### src/rtl/alu_pkg.sv
// Shared encodings and the instruction decoder for alu_exec_unit.
// Decode is independent of ALU_MUL_ITER_EN; the top decides whether MULT is executable.
package alu_pkg;

    localparam logic [1:0] ALUOP_RTYPE = 2'b10;
    localparam logic [1:0] ALUOP_IMM   = 2'b00;
    localparam logic [1:0] ALUOP_BEQ   = 2'b01;
    localparam logic [1:0] ALUOP_JUMP  = 2'b11;

    localparam logic [5:0] FUNCT_ADD  = 6'h20;
    localparam logic [5:0] FUNCT_SUB  = 6'h22;
    localparam logic [5:0] FUNCT_AND  = 6'h24;
    localparam logic [5:0] FUNCT_OR   = 6'h25;
    localparam logic [5:0] FUNCT_SLT  = 6'h2A;
    localparam logic [5:0] FUNCT_MULT = 6'h18;

    localparam logic [5:0] OPC_BEQ  = 6'h04;
    localparam logic [5:0] OPC_ADDI = 6'h08;
    localparam logic [5:0] OPC_SLTI = 6'h0A;
    localparam logic [5:0] OPC_ANDI = 6'h0C;
    localparam logic [5:0] OPC_ORI  = 6'h0D;

    typedef enum logic [2:0] {
        OP_ADD,
        OP_SUB,
        OP_AND,
        OP_OR,
        OP_SLT,
        OP_MUL,
        OP_NOP
    } alu_op_e;

    typedef enum logic [1:0] {
        ST_IDLE,
        ST_EXEC,
        ST_MUL,
        ST_DONE
    } state_e;

    // Source of the second operand
    typedef enum logic [1:0] {
        OPB_REG,
        OPB_SEXT,
        OPB_ZEXT,
        OPB_NONE
    } opb_sel_e;

    typedef struct packed {
        logic [5:0] sel;
        alu_op_e    op;
        opb_sel_e   opb;
        logic       illegal;
    } decode_t;

    function automatic decode_t alu_decode(input logic [1:0] alu_op,
                                           input logic [5:0] opcode,
                                           input logic [5:0] funct);
        decode_t d;
        d.sel     = 6'h00;
        d.op      = OP_NOP;
        d.opb     = OPB_NONE;
        d.illegal = 1'b0;
        case (alu_op)
            ALUOP_RTYPE: begin
                d.sel = funct;
                d.opb = OPB_REG;
                case (funct)
                    FUNCT_ADD:  d.op = OP_ADD;
                    FUNCT_SUB:  d.op = OP_SUB;
                    FUNCT_AND:  d.op = OP_AND;
                    FUNCT_OR:   d.op = OP_OR;
                    FUNCT_SLT:  d.op = OP_SLT;
                    FUNCT_MULT: d.op = OP_MUL;
                    default:    d.illegal = 1'b1;
                endcase
            end
            ALUOP_IMM, ALUOP_BEQ: begin
                d.sel = opcode;
                case (opcode)
                    OPC_BEQ:  begin d.op = OP_SUB; d.opb = OPB_REG;  end
                    OPC_ADDI: begin d.op = OP_ADD; d.opb = OPB_SEXT; end
                    OPC_SLTI: begin d.op = OP_SLT; d.opb = OPB_SEXT; end
                    OPC_ANDI: begin d.op = OP_AND; d.opb = OPB_ZEXT; end
                    OPC_ORI:  begin d.op = OP_OR;  d.opb = OPB_ZEXT; end
                    default:  d.illegal = 1'b1;
                endcase
            end
            default: begin
                // Jump: defined no-op, selection 0, result 0
                d.sel = 6'h00;
            end
        endcase
        return d;
    endfunction

endpackage

### src/rtl/alu_exec_unit_mul_iter.sv
// Iterative shift-add multiplier: one multiplier bit per cycle, low WIDTH bits of the product.
// `done` pulses for one cycle once the final bit has been accumulated.
module alu_mul_iter #(
    parameter int WIDTH = 32
) (
    input  logic             clk,
    input  logic             rst,
    input  logic             start,
    input  logic [WIDTH-1:0] multiplicand,
    input  logic [WIDTH-1:0] multiplier,
    output logic             busy,
    output logic             done,
    output logic [WIDTH-1:0] product
);

    localparam int CW = $clog2(WIDTH);
    localparam logic [CW-1:0] LAST = CW'(WIDTH - 1);

    logic [WIDTH-1:0] mcand_q;
    logic [WIDTH-1:0] mplier_q;
    logic [WIDTH-1:0] acc_q;
    logic [CW-1:0]    cnt_q;
    logic             busy_q;
    logic             done_q;

    always_ff @(posedge clk) begin
        if (rst) begin
            mcand_q  <= '0;
            mplier_q <= '0;
            acc_q    <= '0;
            cnt_q    <= '0;
            busy_q   <= 1'b0;
            done_q   <= 1'b0;
        end else begin
            done_q <= 1'b0;
            if (start) begin
                mcand_q  <= multiplicand;
                mplier_q <= multiplier;
                acc_q    <= '0;
                cnt_q    <= '0;
                busy_q   <= 1'b1;
            end else if (busy_q) begin
                if (mplier_q[0]) begin
                    acc_q <= acc_q + mcand_q;
                end
                mcand_q  <= mcand_q << 1;
                mplier_q <= mplier_q >> 1;
                // Counter stops at the last bit rather than wrapping
                if (cnt_q == LAST) begin
                    busy_q <= 1'b0;
                    done_q <= 1'b1;
                end else begin
                    cnt_q <= cnt_q + 1'b1;
                end
            end
        end
    end

    assign busy    = busy_q;
    assign done    = done_q;
    assign product = acc_q;

endmodule

### src/rtl/alu_exec_unit.sv
// Registered ALU control-and-execute stage with valid/ready on both sides.
// ALU_MUL_ITER_EN enables the iterative MULT path; otherwise MULT decodes as illegal.
module alu_exec_unit
    import alu_pkg::*;
#(
    parameter int WIDTH = 32
) (
    input  logic             clk,
    input  logic             rst,
    input  logic             in_valid,
    output logic             in_ready,
    input  logic [1:0]       alu_op,
    input  logic [31:0]      instruction,
    input  logic [WIDTH-1:0] op_a,
    input  logic [WIDTH-1:0] op_b,
    output logic             out_valid,
    input  logic             out_ready,
    output logic [5:0]       sel,
    output logic [WIDTH-1:0] result,
    output logic             zero,
    output logic             illegal
);

`ifdef ALU_MUL_ITER_EN
    localparam bit MUL_EN = 1'b1;
`else
    localparam bit MUL_EN = 1'b0;
`endif

    state_e           state_q, state_d;
    state_e           accept_state;
    decode_t          dec;
    logic             accept;
    logic             take;
    logic [WIDTH-1:0] opb_eff;
    logic [WIDTH-1:0] exec_res;

    alu_op_e          op_q;
    logic [WIDTH-1:0] a_q;
    logic [WIDTH-1:0] b_q;
    logic [5:0]       isel_q;
    logic             ill_q;

    logic [5:0]       sel_q;
    logic [WIDTH-1:0] result_q;
    logic             zero_q;
    logic             illegal_q;

    logic             unused_instr;
    assign unused_instr = ^instruction[25:16];

    assign in_ready = !rst && (state_q == ST_IDLE || (state_q == ST_DONE && out_ready));
    assign accept   = in_valid && in_ready;
    assign take     = (state_q == ST_DONE) && out_ready;

    always_comb begin
        dec = alu_decode(alu_op, instruction[31:26], instruction[5:0]);
        if (!MUL_EN && dec.op == OP_MUL) begin
            dec.op      = OP_NOP;
            dec.illegal = 1'b1;
        end
    end

    always_comb begin
        opb_eff = '0;
        case (dec.opb)
            OPB_REG:  opb_eff = op_b;
            OPB_SEXT: opb_eff = WIDTH'($signed(instruction[15:0]));
            OPB_ZEXT: opb_eff = WIDTH'(instruction[15:0]);
            default:  opb_eff = '0;
        endcase
    end

    assign accept_state = (dec.op == OP_MUL) ? ST_MUL : ST_EXEC;

    always_comb begin
        exec_res = '0;
        case (op_q)
            OP_ADD:  exec_res = a_q + b_q;
            OP_SUB:  exec_res = a_q - b_q;
            OP_AND:  exec_res = a_q & b_q;
            OP_OR:   exec_res = a_q | b_q;
            OP_SLT:  exec_res = WIDTH'($signed(a_q) < $signed(b_q));
            default: exec_res = '0;
        endcase
    end

`ifdef ALU_MUL_ITER_EN
    logic             mul_start;
    logic             mul_busy;
    logic             mul_done;
    logic [WIDTH-1:0] mul_product;

    assign mul_start = accept && (dec.op == OP_MUL);

    alu_mul_iter #(
        .WIDTH(WIDTH)
    ) u_mul (
        .clk         (clk),
        .rst         (rst),
        .start       (mul_start),
        .multiplicand(op_a),
        .multiplier  (opb_eff),
        .busy        (mul_busy),
        .done        (mul_done),
        .product     (mul_product)
    );
`endif

    always_comb begin
        state_d = state_q;
        case (state_q)
            ST_IDLE: if (accept) state_d = accept_state;
            ST_EXEC: state_d = ST_DONE;
            ST_MUL: begin
`ifdef ALU_MUL_ITER_EN
                // An idle engine without done can only mean it lost the op
                if (mul_done) begin
                    state_d = ST_DONE;
                end else if (!mul_busy) begin
                    state_d = ST_IDLE;
                end
`else
                state_d = ST_IDLE;
`endif
            end
            ST_DONE: if (take) state_d = accept ? accept_state : ST_IDLE;
            default: state_d = ST_IDLE;
        endcase
    end

    always_ff @(posedge clk) begin
        if (rst) begin
            state_q   <= ST_IDLE;
            op_q      <= OP_NOP;
            a_q       <= '0;
            b_q       <= '0;
            isel_q    <= 6'h00;
            ill_q     <= 1'b0;
            sel_q     <= 6'h00;
            result_q  <= '0;
            zero_q    <= 1'b0;
            illegal_q <= 1'b0;
        end else begin
            state_q <= state_d;
            if (accept) begin
                op_q   <= dec.op;
                a_q    <= op_a;
                b_q    <= opb_eff;
                isel_q <= dec.sel;
                ill_q  <= dec.illegal;
            end
            // Visible result fields change only on entry to DONE
            if (state_q == ST_EXEC) begin
                sel_q     <= isel_q;
                result_q  <= exec_res;
                zero_q    <= (exec_res == '0);
                illegal_q <= ill_q;
            end
`ifdef ALU_MUL_ITER_EN
            else if (state_q == ST_MUL && mul_done) begin
                sel_q     <= isel_q;
                result_q  <= mul_product;
                zero_q    <= (mul_product == '0);
                illegal_q <= 1'b0;
            end
`endif
        end
    end

    assign out_valid = (state_q == ST_DONE);
    assign sel       = sel_q;
    assign result    = result_q;
    assign zero      = zero_q;
    assign illegal   = illegal_q;

endmodule

### config.mk
export PLATFORM = asap7
export DESIGN_NAME = alu_exec_unit
export DESIGN_NICKNAME = d
export VERILOG_FILES = /design/src/rtl/alu_pkg.sv /design/src/rtl/alu_exec_unit_mul_iter.sv /design/src/rtl/alu_exec_unit.sv
export SDC_FILE = /design/constraint.sdc
export NUM_CORES = 1
export LEC_CHECK = 0
export BUFFER_PORTS_ARGS = -buffer_cell BUFx2_ASAP7_75t_R
export CAP_MARGIN = 25
export CORE_MARGIN = 1.5
export CORE_UTILIZATION = 50
export CORNER = TC
export DETAILED_ROUTE_END_ITERATION = 8
export PLACE_DENSITY = 0.71
export SYNTH_ARGS = -nofsm -noshare
export SYNTH_HDL_FRONTEND = slang
export SYNTH_HIERARCHICAL = 1
export SYNTH_MINIMUM_KEEP_SIZE = 0
export SYNTH_SLANG_ARGS = --single-unit
### constraint.sdc
# times in ps, capacitances in fF
create_clock -name clk -period 690 [get_ports clk]
set_input_delay 69 -clock clk [delete_from_list [all_inputs] [get_ports clk]]
set_output_delay 69 -clock clk [all_outputs]
set_load 5 [all_outputs]
==> results of run 1 <==
[registers in the layout (all words and copies together) (netlist names)]
signal,cells
isel_q,6
zero,1
b_q,32
op_q,3
ill_q,1
state_q,2
a_q,32
result,32
illegal,1
sel,6
[layer usage]
metal,global-route usage,vias up,part of all wire
M2,0.277,6932,0.38
M7,0.000545,-,0.00050
M3,0.217,942,0.46
M6,0,6,0.00025
M5,0.0262,6,0.026
M4,0.0357,104,0.13
M1,-,4878,-
[repair_timing]
item                                    4_1_cts  5_1_grt
pin swaps                                     3        4
resized for setup                             1        0
setup buffers                                 4        1
endpoints found under the setup margin        1        1
[worst max-delay path: cells and delay by family (launching register included)]
kind / cells / cell delay (ps)
and+or+nand+nor: 10 / 320
xor gates and xnor gates: 1 / 36
AOI/OAI and AO/OA: 8 / 204
adders and majority gates: 2 / 52
DFF: 1 / 59
[kinds of logic (layout without fill, tap and decap cells)]
group	after synthesis	count (layout)
buffers and inverters	247	405
adders and majority gates	68	68
and+or+nand+nor	347	347
xor gates and xnor gates	79	79
DFF	116	116
AOI/OAI and AO/OA	438	438
[cell type report]
cell class                      instances  area, µm²
Clock buffer                           25       5.63
Clock inverter                          7       1.20
Sequential cell                       116       33.8
Timing Repair Buffer                  227       18.0
Tap cell                              128       3.73
Multi-Input combinational cell        932        105
Inverter                              146       6.40
Fill cell                            1651        127
[synth_stat cells, types with 12 or more instances]
master / n
AND3x1_ASAP7_75t_R: 26
OA21x2_ASAP7_75t_R: 72
NOR2x1_ASAP7_75t_R: 32
INVx1_ASAP7_75t_R: 146
DFFHQNx1_ASAP7_75t_R: 116
XOR2x2_ASAP7_75t_R: 26
AND2x2_ASAP7_75t_R: 67
OR2x2_ASAP7_75t_R: 36
AND4x1_ASAP7_75t_R: 20
NAND2x1_ASAP7_75t_R: 105
XNOR2x2_ASAP7_75t_R: 48
AO221x1_ASAP7_75t_R: 32
OR4x1_ASAP7_75t_R: 14
AO21x1_ASAP7_75t_R: 101
AO22x1_ASAP7_75t_R: 23
OA211x2_ASAP7_75t_R: 108
OR3x1_ASAP7_75t_R: 31
BUFx2_ASAP7_75t_R: 85
OA22x2_ASAP7_75t_R: 12
MAJx2_ASAP7_75t_R: 65
AOI21x1_ASAP7_75t_R: 17
OAI21x1_ASAP7_75t_R: 22
[metrics by stage]
step | area (µm²) | instances | utilization | setup TNS (ps) | power (µW)
3_5_place_dp | 167 | 1544 | 0.552 | -8.91 | 655
4_1_cts | 174 | 1580 | 0.577 | 0 | 933
6_report | 174 | 1581 | 0.577 | 0 | 935
3_3_place_gp | 167 | 1544 | 0.552 | -5.59 | 652
5_1_grt | 174 | 1581 | 0.577 | -10.9 | 958
2_1_floorplan | 153 | 1295 | - | -2.74 | 582
[final timing paths]
check | from | endpoint | slack (ps) | depth (start not counted)
worst min register to register | result[1] | result[1] | 60 | 1
worst max register to register | a_q[3] | zero | 1 | 21
worst max-delay path | a_q[3] | zero | 1 | 21
worst min-delay path | op_a[0] | a_q[0] | 13 | 2
[report_power, final]
| group | leakage [µW] | internal [µW] | switching, µW | total [µW] |
|---|---|---|---|---|
| combinational | 0.130 | 200 | 205 | 405 |
| sequential | 0.0260 | 234 | 16.3 | 250 |
| clock | 0.00953 | 179 | 101 | 280 |
| total | 0.165 | 612 | 323 | 935 |
[cell usage in the layout, fill, tap and decap left out, types with 5 or more instances in the layout]
| cell type | instances |
|---|---|
| AO221x1_ASAP7_75t_R | 32 |
| INVx1_ASAP7_75t_R | 145 |
| AOI21x1_ASAP7_75t_R | 17 |
| AND5x1_ASAP7_75t_R | 5 |
| NAND2x1_ASAP7_75t_R | 105 |
| OAI21x1_ASAP7_75t_R | 22 |
| AND4x1_ASAP7_75t_R | 20 |
| OA211x2_ASAP7_75t_R | 108 |
| BUFx2_ASAP7_75t_R | 134 |
| NOR2x1_ASAP7_75t_R | 32 |
| OA22x2_ASAP7_75t_R | 12 |
| OR2x2_ASAP7_75t_R | 36 |
| AO32x1_ASAP7_75t_R | 6 |
| OR5x1_ASAP7_75t_R | 5 |
| AO21x1_ASAP7_75t_R | 100 |
| AOI22x1_ASAP7_75t_R | 11 |
| BUFx3_ASAP7_75t_R | 93 |
| AOI211x1_ASAP7_75t_R | 10 |
| AND3x1_ASAP7_75t_R | 26 |
| AO22x1_ASAP7_75t_R | 23 |
| XOR2x2_ASAP7_75t_R | 26 |
| AND2x2_ASAP7_75t_R | 67 |
| OA21x2_ASAP7_75t_R | 72 |
| AOI221x1_ASAP7_75t_R | 5 |
| OR4x1_ASAP7_75t_R | 14 |
| MAJx2_ASAP7_75t_R | 65 |
| DFFHQNx1_ASAP7_75t_R | 116 |
| XNOR2x2_ASAP7_75t_R | 48 |
| XNOR2x1_ASAP7_75t_R | 5 |
| BUFx10_ASAP7_75t_R | 17 |
| OR3x1_ASAP7_75t_R | 31 |
==> reports/qor.log, run 1 <==
INFO  floorplanning  dieWidth=20.5µm
INFO  power          ir_worst_vdd=2.04mV
INFO  setup_path     criticalPathCategory=flop to flop
INFO  floorplanning  core-area=301µm²
INFO  clock_network  cts_root_buffer=BUFx4_ASAP7_75t_R
INFO  synth          synth_fa_ha_area_frac=0.0597
INFO  place          pre_cts_slack=-8.91ps
INFO  floorplanning  rows=64
INFO  clock_network  cts_sinks=116
INFO  hold_path      worstHoldPathType=primary input to flop
INFO  sta            final-hold-violation-count=0
INFO  layout         antennaDiodeCount=0
INFO  sta            setup_viol=0
INFO  floorplanning  design.die.area=420µm²
INFO  flow_run       cap_violations=0
INFO  setup_path     critPathMaxFanout=3
INFO  global_route   pin_count_of_the_biggest_net_entering_global_routing=60
INFO  synth          synthesis.nets=1,400
INFO  clock_network  cts.htree.levels=4
INFO  global_route   gr-usage-all-layers=0.114
INFO  setup_path     max_stage_delay=59ps
INFO  route          wl_m2=1550µm
INFO  status         status=complete, no violations
INFO  floorplanning  io_pins=144
INFO  sta            finalCritPeriodShare=0.998
INFO  global_route   grt_overflow=0
INFO  synth          dominant_combinational_cell_family_by_area_after_synthesis=compound AO/OA/AOI/OAI gates
INFO  power          p_leak=0.165µW
INFO  global_route   first_pass_grt_wire_length=6010µm
INFO  setup_path     critPathArrivalTime=761ps
INFO  clock_network  cts.clk_slew.worst_paths=17ps
INFO  floorplanning  start_util=0.508
INFO  power          pwr_density_cell=5370nW/µm²
INFO  synth          post_synth_inst_count=1,295
INFO  route          avgViaCountPerCell=8.14
INFO  route          drtAntennaViolNets=0
INFO  layout         syn2layout_area_growth=13.6%
INFO  setup_path     critical-path-slowest-cell=DFFHQNx1_ASAP7_75t_R
INFO  clock_network  tritoncts_clock_tree=done
INFO  synth          synthTopCellsByArea=DFFHQNx1_ASAP7_75t_R (22%), OA211x2_ASAP7_75t_R (8.2%), NAND2x1_ASAP7_75t_R (6.0%), AO21x1_ASAP7_75t_R (5.8%), MAJx2_ASAP7_75t_R (5.6%)
INFO  sta            final_max_slew_viol_count=0
INFO  sta            worstMarginPinSlew=205ps
INFO  place          placer_s_final_routability_congestion_estimate=0.662
INFO  sta            rsz_0062_raised_after_global_routing=true
INFO  synth          synth_cell_type_count=45
INFO  route          num_vias=12,900
INFO  sta            fin_clk_skew=5.93ps
INFO  setup_path     cp.required=763ps
INFO  synth          synth_simple_gate_area_share=0.207
INFO  global_route   grt_pass1_vias=11,200
INFO  clock_network  ctsHoldBuffers=0
INFO  layout         number_of_nets_in_the_final_layout=1,545
INFO  place          portBuffers=133
INFO  synth          synth.largest_area_cell=DFFHQNx1_ASAP7_75t_R
INFO  synth          postSynth.asyncResetShare=0
INFO  sta            timing.final.ws_setup=1.46ps
INFO  synth          mappedNetlistArea=153µm²
INFO  clock_network  numCtsBuffers=17
INFO  setup_path     critPathLaunchType=flop
INFO  route          drt_iter0_markers=351
INFO  clock_network  cts.path.max_buffers=2
INFO  synth          synth-seq-cells=116
INFO  setup_path     cp-end-kind=flop
INFO  synth          yosysTopAreaCellShare=0.221
INFO  synth          synth_flop_cell=DFFHQNx1_ASAP7_75t_R
INFO  clock_network  insertion_delay=88ps
INFO  route          detail_route.wirelength=4030µm
INFO  sta            hold_slack=12.7ps
INFO  sta            fin_crit=689ps
INFO  setup_path     crit_chain=XNOR2x2, AND4x1, OA211x2, OA211x2, AO211x2, AO21x1, AO21x2, AOI21x1, OR3x1, AO22x1, MAJx2, FAx1, OR4x1, AND2x2, AND5x2, AND4x1, AND4x1, AND5x1, AND5x1, AND5x1, AO33x2
INFO  sta            maxClockFrequency=1450MHz
INFO  synth          synth_compound_area_frac=0.336
INFO  floorplanning  dieHeight=20.5µm
INFO  place          detailed_place_hpwl=3140µm
INFO  synth          ys_seq_area_frac=0.221
INFO  route          wl_m3=1860µm
INFO  synth          xor_xnor_share_of_the_synthesized_area=0.0832
INFO  layout         drive_gt1_frac=0.490
INFO  synth          synthesis.yosys.warnings=32
INFO  route          route.detailed.drc=0
INFO  route          m4RoutedLength=519µm
INFO  route          drt_pre_antenna_iters=4
INFO  sta            timing.slew.headroom=0.359
INFO  synth          post_synthesis_mean_instance_area=0.118µm²
INFO  route          wire_per_inst=2.55µm
Power figures use the tool's default switching activity.
==> run 2, diff against run 1 <==
==> constraint.sdc (replaced) <==
# times in ps, capacitances in fF
create_clock -name clk -period 580 [get_ports clk]
set_input_delay 58 -clock clk [delete_from_list [all_inputs] [get_ports clk]]
set_output_delay 58 -clock clk [all_outputs]
set_load 5 [all_outputs]
==> reports/qor.log, run 2 (synthesis results as in run 1) <==
INFO  status         status=complete, but fails checks
INFO  status         failed_checks=negative setup slack
INFO  floorplanning  dieHeight=20.5µm
INFO  clock_network  insertion_delay=88ps
INFO  flow_run       cap_violations=0
INFO  sta            worstMarginPinSlew=210ps
INFO  route          num_vias=13,400
INFO  setup_path     critical-path-top-cell-by-count=AND5x1_ASAP7_75t_R
INFO  route          avgViaCountPerCell=7.99
INFO  clock_network  tritoncts_clock_tree=done
INFO  route          drt_pre_antenna_iters=4
INFO  sta            setup_viol=1
INFO  floorplanning  start_util=0.508
INFO  floorplanning  rows=64
INFO  clock_network  cts.htree.levels=4
INFO  sta            fin_clk_skew=6.33ps
INFO  clock_network  cts.repair.resized=0
INFO  place          detailed_place_hpwl=3250µm
INFO  place          pre_cts_slack=-105ps
INFO  global_route   gr-usage-all-layers=0.116
INFO  layout         drive_gt1_frac=0.519
INFO  route          route.detailed.drc=0
INFO  setup_path     critical_path_buf_inv_count=0
INFO  layout         antennaDiodeCount=0
INFO  setup_path     cp-end-kind=flop
INFO  layout         final_cell_mix=BUFx3_ASAP7_75t_R (164), BUFx2_ASAP7_75t_R (154), INVx1_ASAP7_75t_R (145), DFFHQNx1_ASAP7_75t_R (116), OA211x2_ASAP7_75t_R (108)
INFO  place          placed_cells=1,607
INFO  sta            timing.slew.headroom=0.345
INFO  power          finalPower=1110µW
INFO  sta            maxClockFrequency=1490MHz
INFO  sta            final-hold-violation-count=0
INFO  sta            hold_slack=3.82ps
INFO  clock_network  numCtsBuffers=17
INFO  power          p_leak=0.176µW
INFO  setup_path     cp.required=653ps
INFO  clock_network  cts_root_buffer=BUFx4_ASAP7_75t_R
INFO  setup_path     critical-path-slowest-cell=DFFHQNx1_ASAP7_75t_R
INFO  setup_path     worst_path_dominant_cell_family=simple AND/OR/NAND/NOR gates
INFO  sta            finalCritPeriodShare=1.16
INFO  clock_network  cts.clk_slew.worst_paths=17ps
INFO  route          m4RoutedLength=547µm
INFO  layout         final_common_cell=BUFx3_ASAP7_75t_R
INFO  place          portBuffers=133
INFO  clock_network  cts.path.max_buffers=2
INFO  floorplanning  io_pins=144
INFO  floorplanning  design.die.area=420µm²
INFO  global_route   grt_pass1_vias=11,800
INFO  layout         number_of_nets_in_the_final_layout=1,636
INFO  clock_network  cts_sinks=116
INFO  route          drtAntennaViolNets=0
INFO  sta            rsz_0062_raised_after_global_routing=true
INFO  route          wl_m3=1890µm
INFO  power          pwr_density_cell=6150nW/µm²
INFO  route          drt_iter0_markers=340
INFO  floorplanning  core-area=301µm²
INFO  hold_path      worstHoldPathType=primary input to flop
INFO  route          wire_per_inst=2.45µm
INFO  global_route   grt_overflow=0
INFO  setup_path     max_stage_delay=60ps
INFO  setup_path     critPathArrivalTime=746ps
INFO  setup_path     critPathLaunchType=flop
INFO  setup_path     critPathMaxFanout=3
INFO  layout         finalNonFillerCells=1,672
INFO  global_route   pin_count_of_the_biggest_net_entering_global_routing=61
INFO  route          detail_route.wirelength=4100µm
INFO  setup_path     crit_chain=XNOR2x2, AND4x1, OA211x2, OA211x2, AO211x2, AO21x1, AO21x2, AOI21x1, OR3x1, AO22x1, MAJx2, FAx1, OR4x1, AND2x2, AND5x1, AND4x1, AND4x1, AND5x1, AND5x1, AND5x1, AO33x2
INFO  place          placer_s_final_routability_congestion_estimate=0.645
INFO  sta            fin_crit=673ps
INFO  power          ir_worst_vdd=2.39mV
INFO  floorplanning  dieWidth=20.5µm
INFO  global_route   first_pass_grt_wire_length=6150µm
INFO  route          wl_m2=1530µm
INFO  layout         syn2layout_area_growth=18.4%
INFO  sta            final_max_slew_viol_count=0
INFO  setup_path     criticalPathCategory=flop to flop
INFO  sta            timing.final.ws_setup=-93.0ps
## run 2: cell types whose count changed in the layout (fill, tap and decap cells not counted), moves of 2 or more
| cell | change |
|---|---|
| BUFx3_ASAP7_75t_R | +71 |
| BUFx4f_ASAP7_75t_R | -2 |
| BUFx24_ASAP7_75t_R | -2 |
| INVx8_ASAP7_75t_R | +2 |
| BUFx2_ASAP7_75t_R | +20 |
| CKINVDCx6p67_ASAP7_75t_R | +2 |
| INVx6_ASAP7_75t_R | +2 |
## run 2: path summary, 6_finish.rpt
path | startpoint | to | slack (ps) | cells after the start
worst max-delay path | a_q[3] | zero | -93 | 21
worst min-delay path | op_a[21] | a_q[21] | 4 | 2
worst max register to register | a_q[3] | zero | -93 | 21
worst min register to register | result[18] | result[18] | 62 | 1
## run 2: report_power, final
group / internal [µW] / switching (µW)
Clock: 171 / 131
Sequential: 278 / 17.4
Combinational: 263 / 254
## run 2: area by class of cell
type / count / area, µm²
Clock buffer: 19 / 4.24
Tap cell: 128 / 3.73
Timing Repair Buffer: 318 / 25.6
Sequential cell: 116 / 33.8
Clock inverter: 13 / 2.39
Fill cell: 1632 / 120
Multi-Input combinational cell: 932 / 105
Inverter: 146 / 6.40
## run 2: metrics by stage
step / utilization / instance area [µm²] / setup TNS (ps)
4_1_cts: 0.596 / 180 / -97.9
5_1_grt: 0.601 / 181 / -107
3_3_place_gp: 0.571 / 172 / -98.6
3_5_place_dp: 0.571 / 172 / -105
2_1_floorplan: - / 153 / -113
6_report: 0.601 / 181 / -93.0
## run 2: metal layers
metal  track usage  vias to the layer above  share of wire
M1               -                     5057              -
M3           0.224                     1013           0.46
M5          0.0279                        2          0.031
M4          0.0407                      152           0.13
M7               0                        -              0
M2           0.272                     7131           0.37
M6               0                        0        0.00024
## run 2: repair_timing
item,in CTS,in global routing
setup buffers,8,4
pin swaps,12,11
hold buffers,4,17
endpoints found under the hold margin,4,17
endpoints found under the setup margin,1,1
## run 2: worst register-to-register path: cells and delay by family (launching register included)
kind | cells | stage delay (ps)
compound gates | 8 | 201
simple gates | 10 | 310
fa+ha+maj | 2 | 51
xor+xnor | 1 | 36
flops | 1 | 60
==> run 3, diff against run 2 <==
--- a/config.mk
+++ b/config.mk
@@ -5,6 +5,7 @@
 export SDC_FILE = /design/constraint.sdc
 export NUM_CORES = 1
 export LEC_CHECK = 0
+export ABC_AREA = 1
 export BUFFER_PORTS_ARGS = -buffer_cell BUFx2_ASAP7_75t_R
 export CAP_MARGIN = 25
 export CORE_MARGIN = 1.5
==> reports/qor.log, run 3 <==
INFO  power          share_seq_of_total_power=0.238
INFO  setup_path     regToRegSetupSlack=15ps
INFO  floorplanning  dieHeight=21.2µm
INFO  setup_path     worst_setup_path_startpoint=b_q[4]
INFO  setup_path     critPathLaunchType=flop
INFO  layout         post-route-util=0.596
INFO  synth          synth.most_common_cell=INVx1_ASAP7_75t_R
INFO  setup_path     max_stage_delay=59ps
INFO  sta            fin_tns_setup=0ps
INFO  route          detail_route.wirelength=3970µm
INFO  sta            timing.slew.headroom=0.398
INFO  power          power.switching_fraction=0.407
INFO  route          avgViaCountPerCell=7.15
INFO  setup_path     critPathArrivalTime=633ps
INFO  synth          synth.largest_area_cell=DFFHQNx1_ASAP7_75t_R
INFO  synth          yosysTopAreaCellShare=0.204
INFO  sta            timing.final.ws_setup=15.0ps
INFO  setup_path     number_of_cells_on_the_critical_path=25
INFO  route          wl_m3=1750µm
INFO  power          pwr_density_cell=6890nW/µm²
INFO  clock_network  cts.htree.levels=4
INFO  route          drtAntennaViolNets=0
INFO  floorplanning  start_util=0.512
INFO  power          power.combinational.fraction=0.521
INFO  setup_path     r2r_start=b_q[4]
INFO  route          drt_pre_antenna_iters=4
INFO  sta            final_max_slew_viol_count=0
INFO  setup_path     worst_setup_path_endpoint=zero
INFO  layout         number_of_nets_in_the_final_layout=1,859
INFO  route          wl_m2=1660µm
INFO  layout         drive_gt1_frac=0.341
INFO  clock_network  cts.clk_slew.worst_paths=14ps
INFO  synth          post_synth_inst_count=1,521
INFO  power          power_frac_clock=0.240
INFO  global_route   first_pass_grt_wire_length=6220µm
INFO  clock_network  cts_sinks=116
INFO  clock_network  numCtsBuffers=17
INFO  place          pre_cts_slack=8.08ps
INFO  synth          synthesis.yosys.warnings=32
INFO  floorplanning  dieWidth=21.2µm
INFO  setup_path     cp-end-kind=flop
INFO  synth          synth-seq-cells=116
INFO  sta            finalCritPeriodShare=0.974
INFO  clock_network  tritoncts_clock_tree=done
INFO  sta            maxClockFrequency=1770MHz
INFO  floorplanning  rows=66
INFO  floorplanning  core-area=323µm²
INFO  route          route.detailed.drc=0
INFO  setup_path     criticalPathCategory=flop to flop
INFO  sta            final-hold-violation-count=0
INFO  layout         antennaDiodeCount=0
INFO  route          num_vias=13,600
INFO  global_route   pin_count_of_the_biggest_net_entering_global_routing=96
INFO  place          portBuffers=133
INFO  global_route   grt_pass1_vias=12,200
INFO  setup_path     critical_path_buf_inv_count=1
INFO  global_route   grt_overflow=0
INFO  hold_path      worstHoldPathType=primary input to flop
INFO  floorplanning  design.die.area=449µm²
INFO  synth          postSynth.asyncResetShare=0
INFO  global_route   gr-usage-all-layers=0.106
INFO  power          ir_worst_vdd=2.40mV
INFO  sta            worstMarginPinSlew=193ps
INFO  flow_run       cap_violations=0
INFO  sta            fin_crit=565ps
INFO  synth          synth_cell_type_count=40
INFO  setup_path     worst_path_dominant_cell_family=simple AND/OR/NAND/NOR gates
INFO  route          m4RoutedLength=493µm
INFO  status         status=complete, no violations
INFO  sta            setup_viol=0
INFO  power          netSwitchingPower=540µW
INFO  layout         final_common_cell=INVx1_ASAP7_75t_R
INFO  layout         final.fill_count=1,790
INFO  power          internal_power=788µW
INFO  synth          mappedNetlistArea=166µm²
INFO  clock_network  cts_root_buffer=BUFx4_ASAP7_75t_R
INFO  place          placer_s_final_routability_congestion_estimate=0.611
INFO  floorplanning  io_pins=144
INFO  power          p_leak=0.181µW
INFO  sta            rsz_0062_raised_after_global_routing=true
INFO  layout         syn2layout_area_growth=16.4%
INFO  clock_network  insertion_delay=85ps
INFO  sta            fin_clk_skew=5.15ps
INFO  route          drt_iter0_markers=234
INFO  synth          synthTopCellsByArea=DFFHQNx1_ASAP7_75t_R (20%), AOI21x1_ASAP7_75t_R (11%), OAI21x1_ASAP7_75t_R (9.1%), NOR2x1_ASAP7_75t_R (8.9%), NAND2x1_ASAP7_75t_R (8.6%)
INFO  synth          ys_seq_area_frac=0.204
INFO  setup_path     critPathMaxFanout=3
INFO  synth          most_frequent_cells_after_synthesis=INVx1_ASAP7_75t_R (229), NOR2x1_ASAP7_75t_R (168), NAND2x1_ASAP7_75t_R (162), AOI21x1_ASAP7_75t_R (160), OAI21x1_ASAP7_75t_R (129)
INFO  synth          synthesis.nets=1,626
INFO  layout         final_cell_mix=INVx1_ASAP7_75t_R (226), NOR2x1_ASAP7_75t_R (166), BUFx2_ASAP7_75t_R (164), NAND2x1_ASAP7_75t_R (162), AOI21x1_ASAP7_75t_R (160)
INFO  route          wire_per_inst=2.09µm
INFO  synth          synth_flop_cell=DFFHQNx1_ASAP7_75t_R
INFO  setup_path     r2r.worst_path.cells=25
INFO  synth          post_synthesis_mean_instance_area=0.109µm²
INFO  setup_path     cp.required=648ps
INFO  setup_path     critical-path-slowest-cell=DFFHQNx1_ASAP7_75t_R
INFO  clock_network  cts.path.max_buffers=2
INFO  place          detailed_place_hpwl=3310µm
INFO  setup_path     regToRegEndpoint=zero
## run 3: worst min-delay path by stage
stage / start / end / cells after the start
floorplan: ill_q / illegal / 1
global placement: ill_q / illegal / 1
detailed placement: ill_q / illegal / 1
CTS: op_a[15] / a_q[15] / 2
global route: op_a[4] / a_q[4] / 2
finish: op_a[4] / a_q[4] / 2
## run 3: layout make-up
| cell class | count | area, µm² | share of cell area |
|---|---|---|---|
| Clock inverter | 7 | 0.598 | 0.00310 |
| Timing Repair Buffer | 287 | 23.1 | 0.120 |
| Sequential cell | 116 | 33.8 | 0.175 |
| Inverter | 243 | 10.9 | 0.0567 |
| Multi-Input combinational cell | 1089 | 115 | 0.596 |
| Clock buffer | 24 | 5.51 | 0.0286 |
| Tap cell | 132 | 3.85 | 0.0200 |
## run 3: repair_timing
action,4_1_cts,5_1_grt
setup endpoints to repair,0,1
setup buffers,0,9
endpoints found under the hold margin,30,0
gates resized for setup,0,3
hold buffers,30,0
## run 3: logic make-up after synthesis
logic type	Yosys count	synth area share
AO/OA/AOI/OAI	566	0.380
buffers and inverters	316	0.103
flip-flops	116	0.204
XOR/XNOR	51	0.0497
AND/OR/NAND/NOR	467	0.258
adder cells (fa/ha/maj)	5	0.00528
## run 3: through the flow
step | std cells | cell area [µm²] | hold WS, ps | power [µW]
after floorplan | 1521 | 166 | 51.1 | 870
after global placement | 1828 | 184 | 65.3 | 999
after detailed placement | 1828 | 184 | 65.2 | 1010
after CTS | 1889 | 192 | 0.200 | 1320
after global routing | 1898 | 193 | 0.723 | 1370
final | 1898 | 193 | 5.79 | 1330
## run 3: routing by layer
metal / up-vias / share of wire / GRT usage
M1: 5443 / - / -
M2: 7258 / 0.42 / 0.277
M3: 791 / 0.44 / 0.193
M4: 83 / 0.12 / 0.0293
M5: 0 / 0.017 / 0.0181
M6: 0 / 0 / 0
M7: - / 0 / 0
## run 3: power groups by stage
stage	Combinational, µW	Clock (µW)	Sequential (µW)
6_report	692	319	317
3_5_place_dp	681	0	324
2_1_floorplan	547	0	323
5_1_grt	724	330	319
4_1_cts	686	321	317
3_3_place_gp	675	0	324
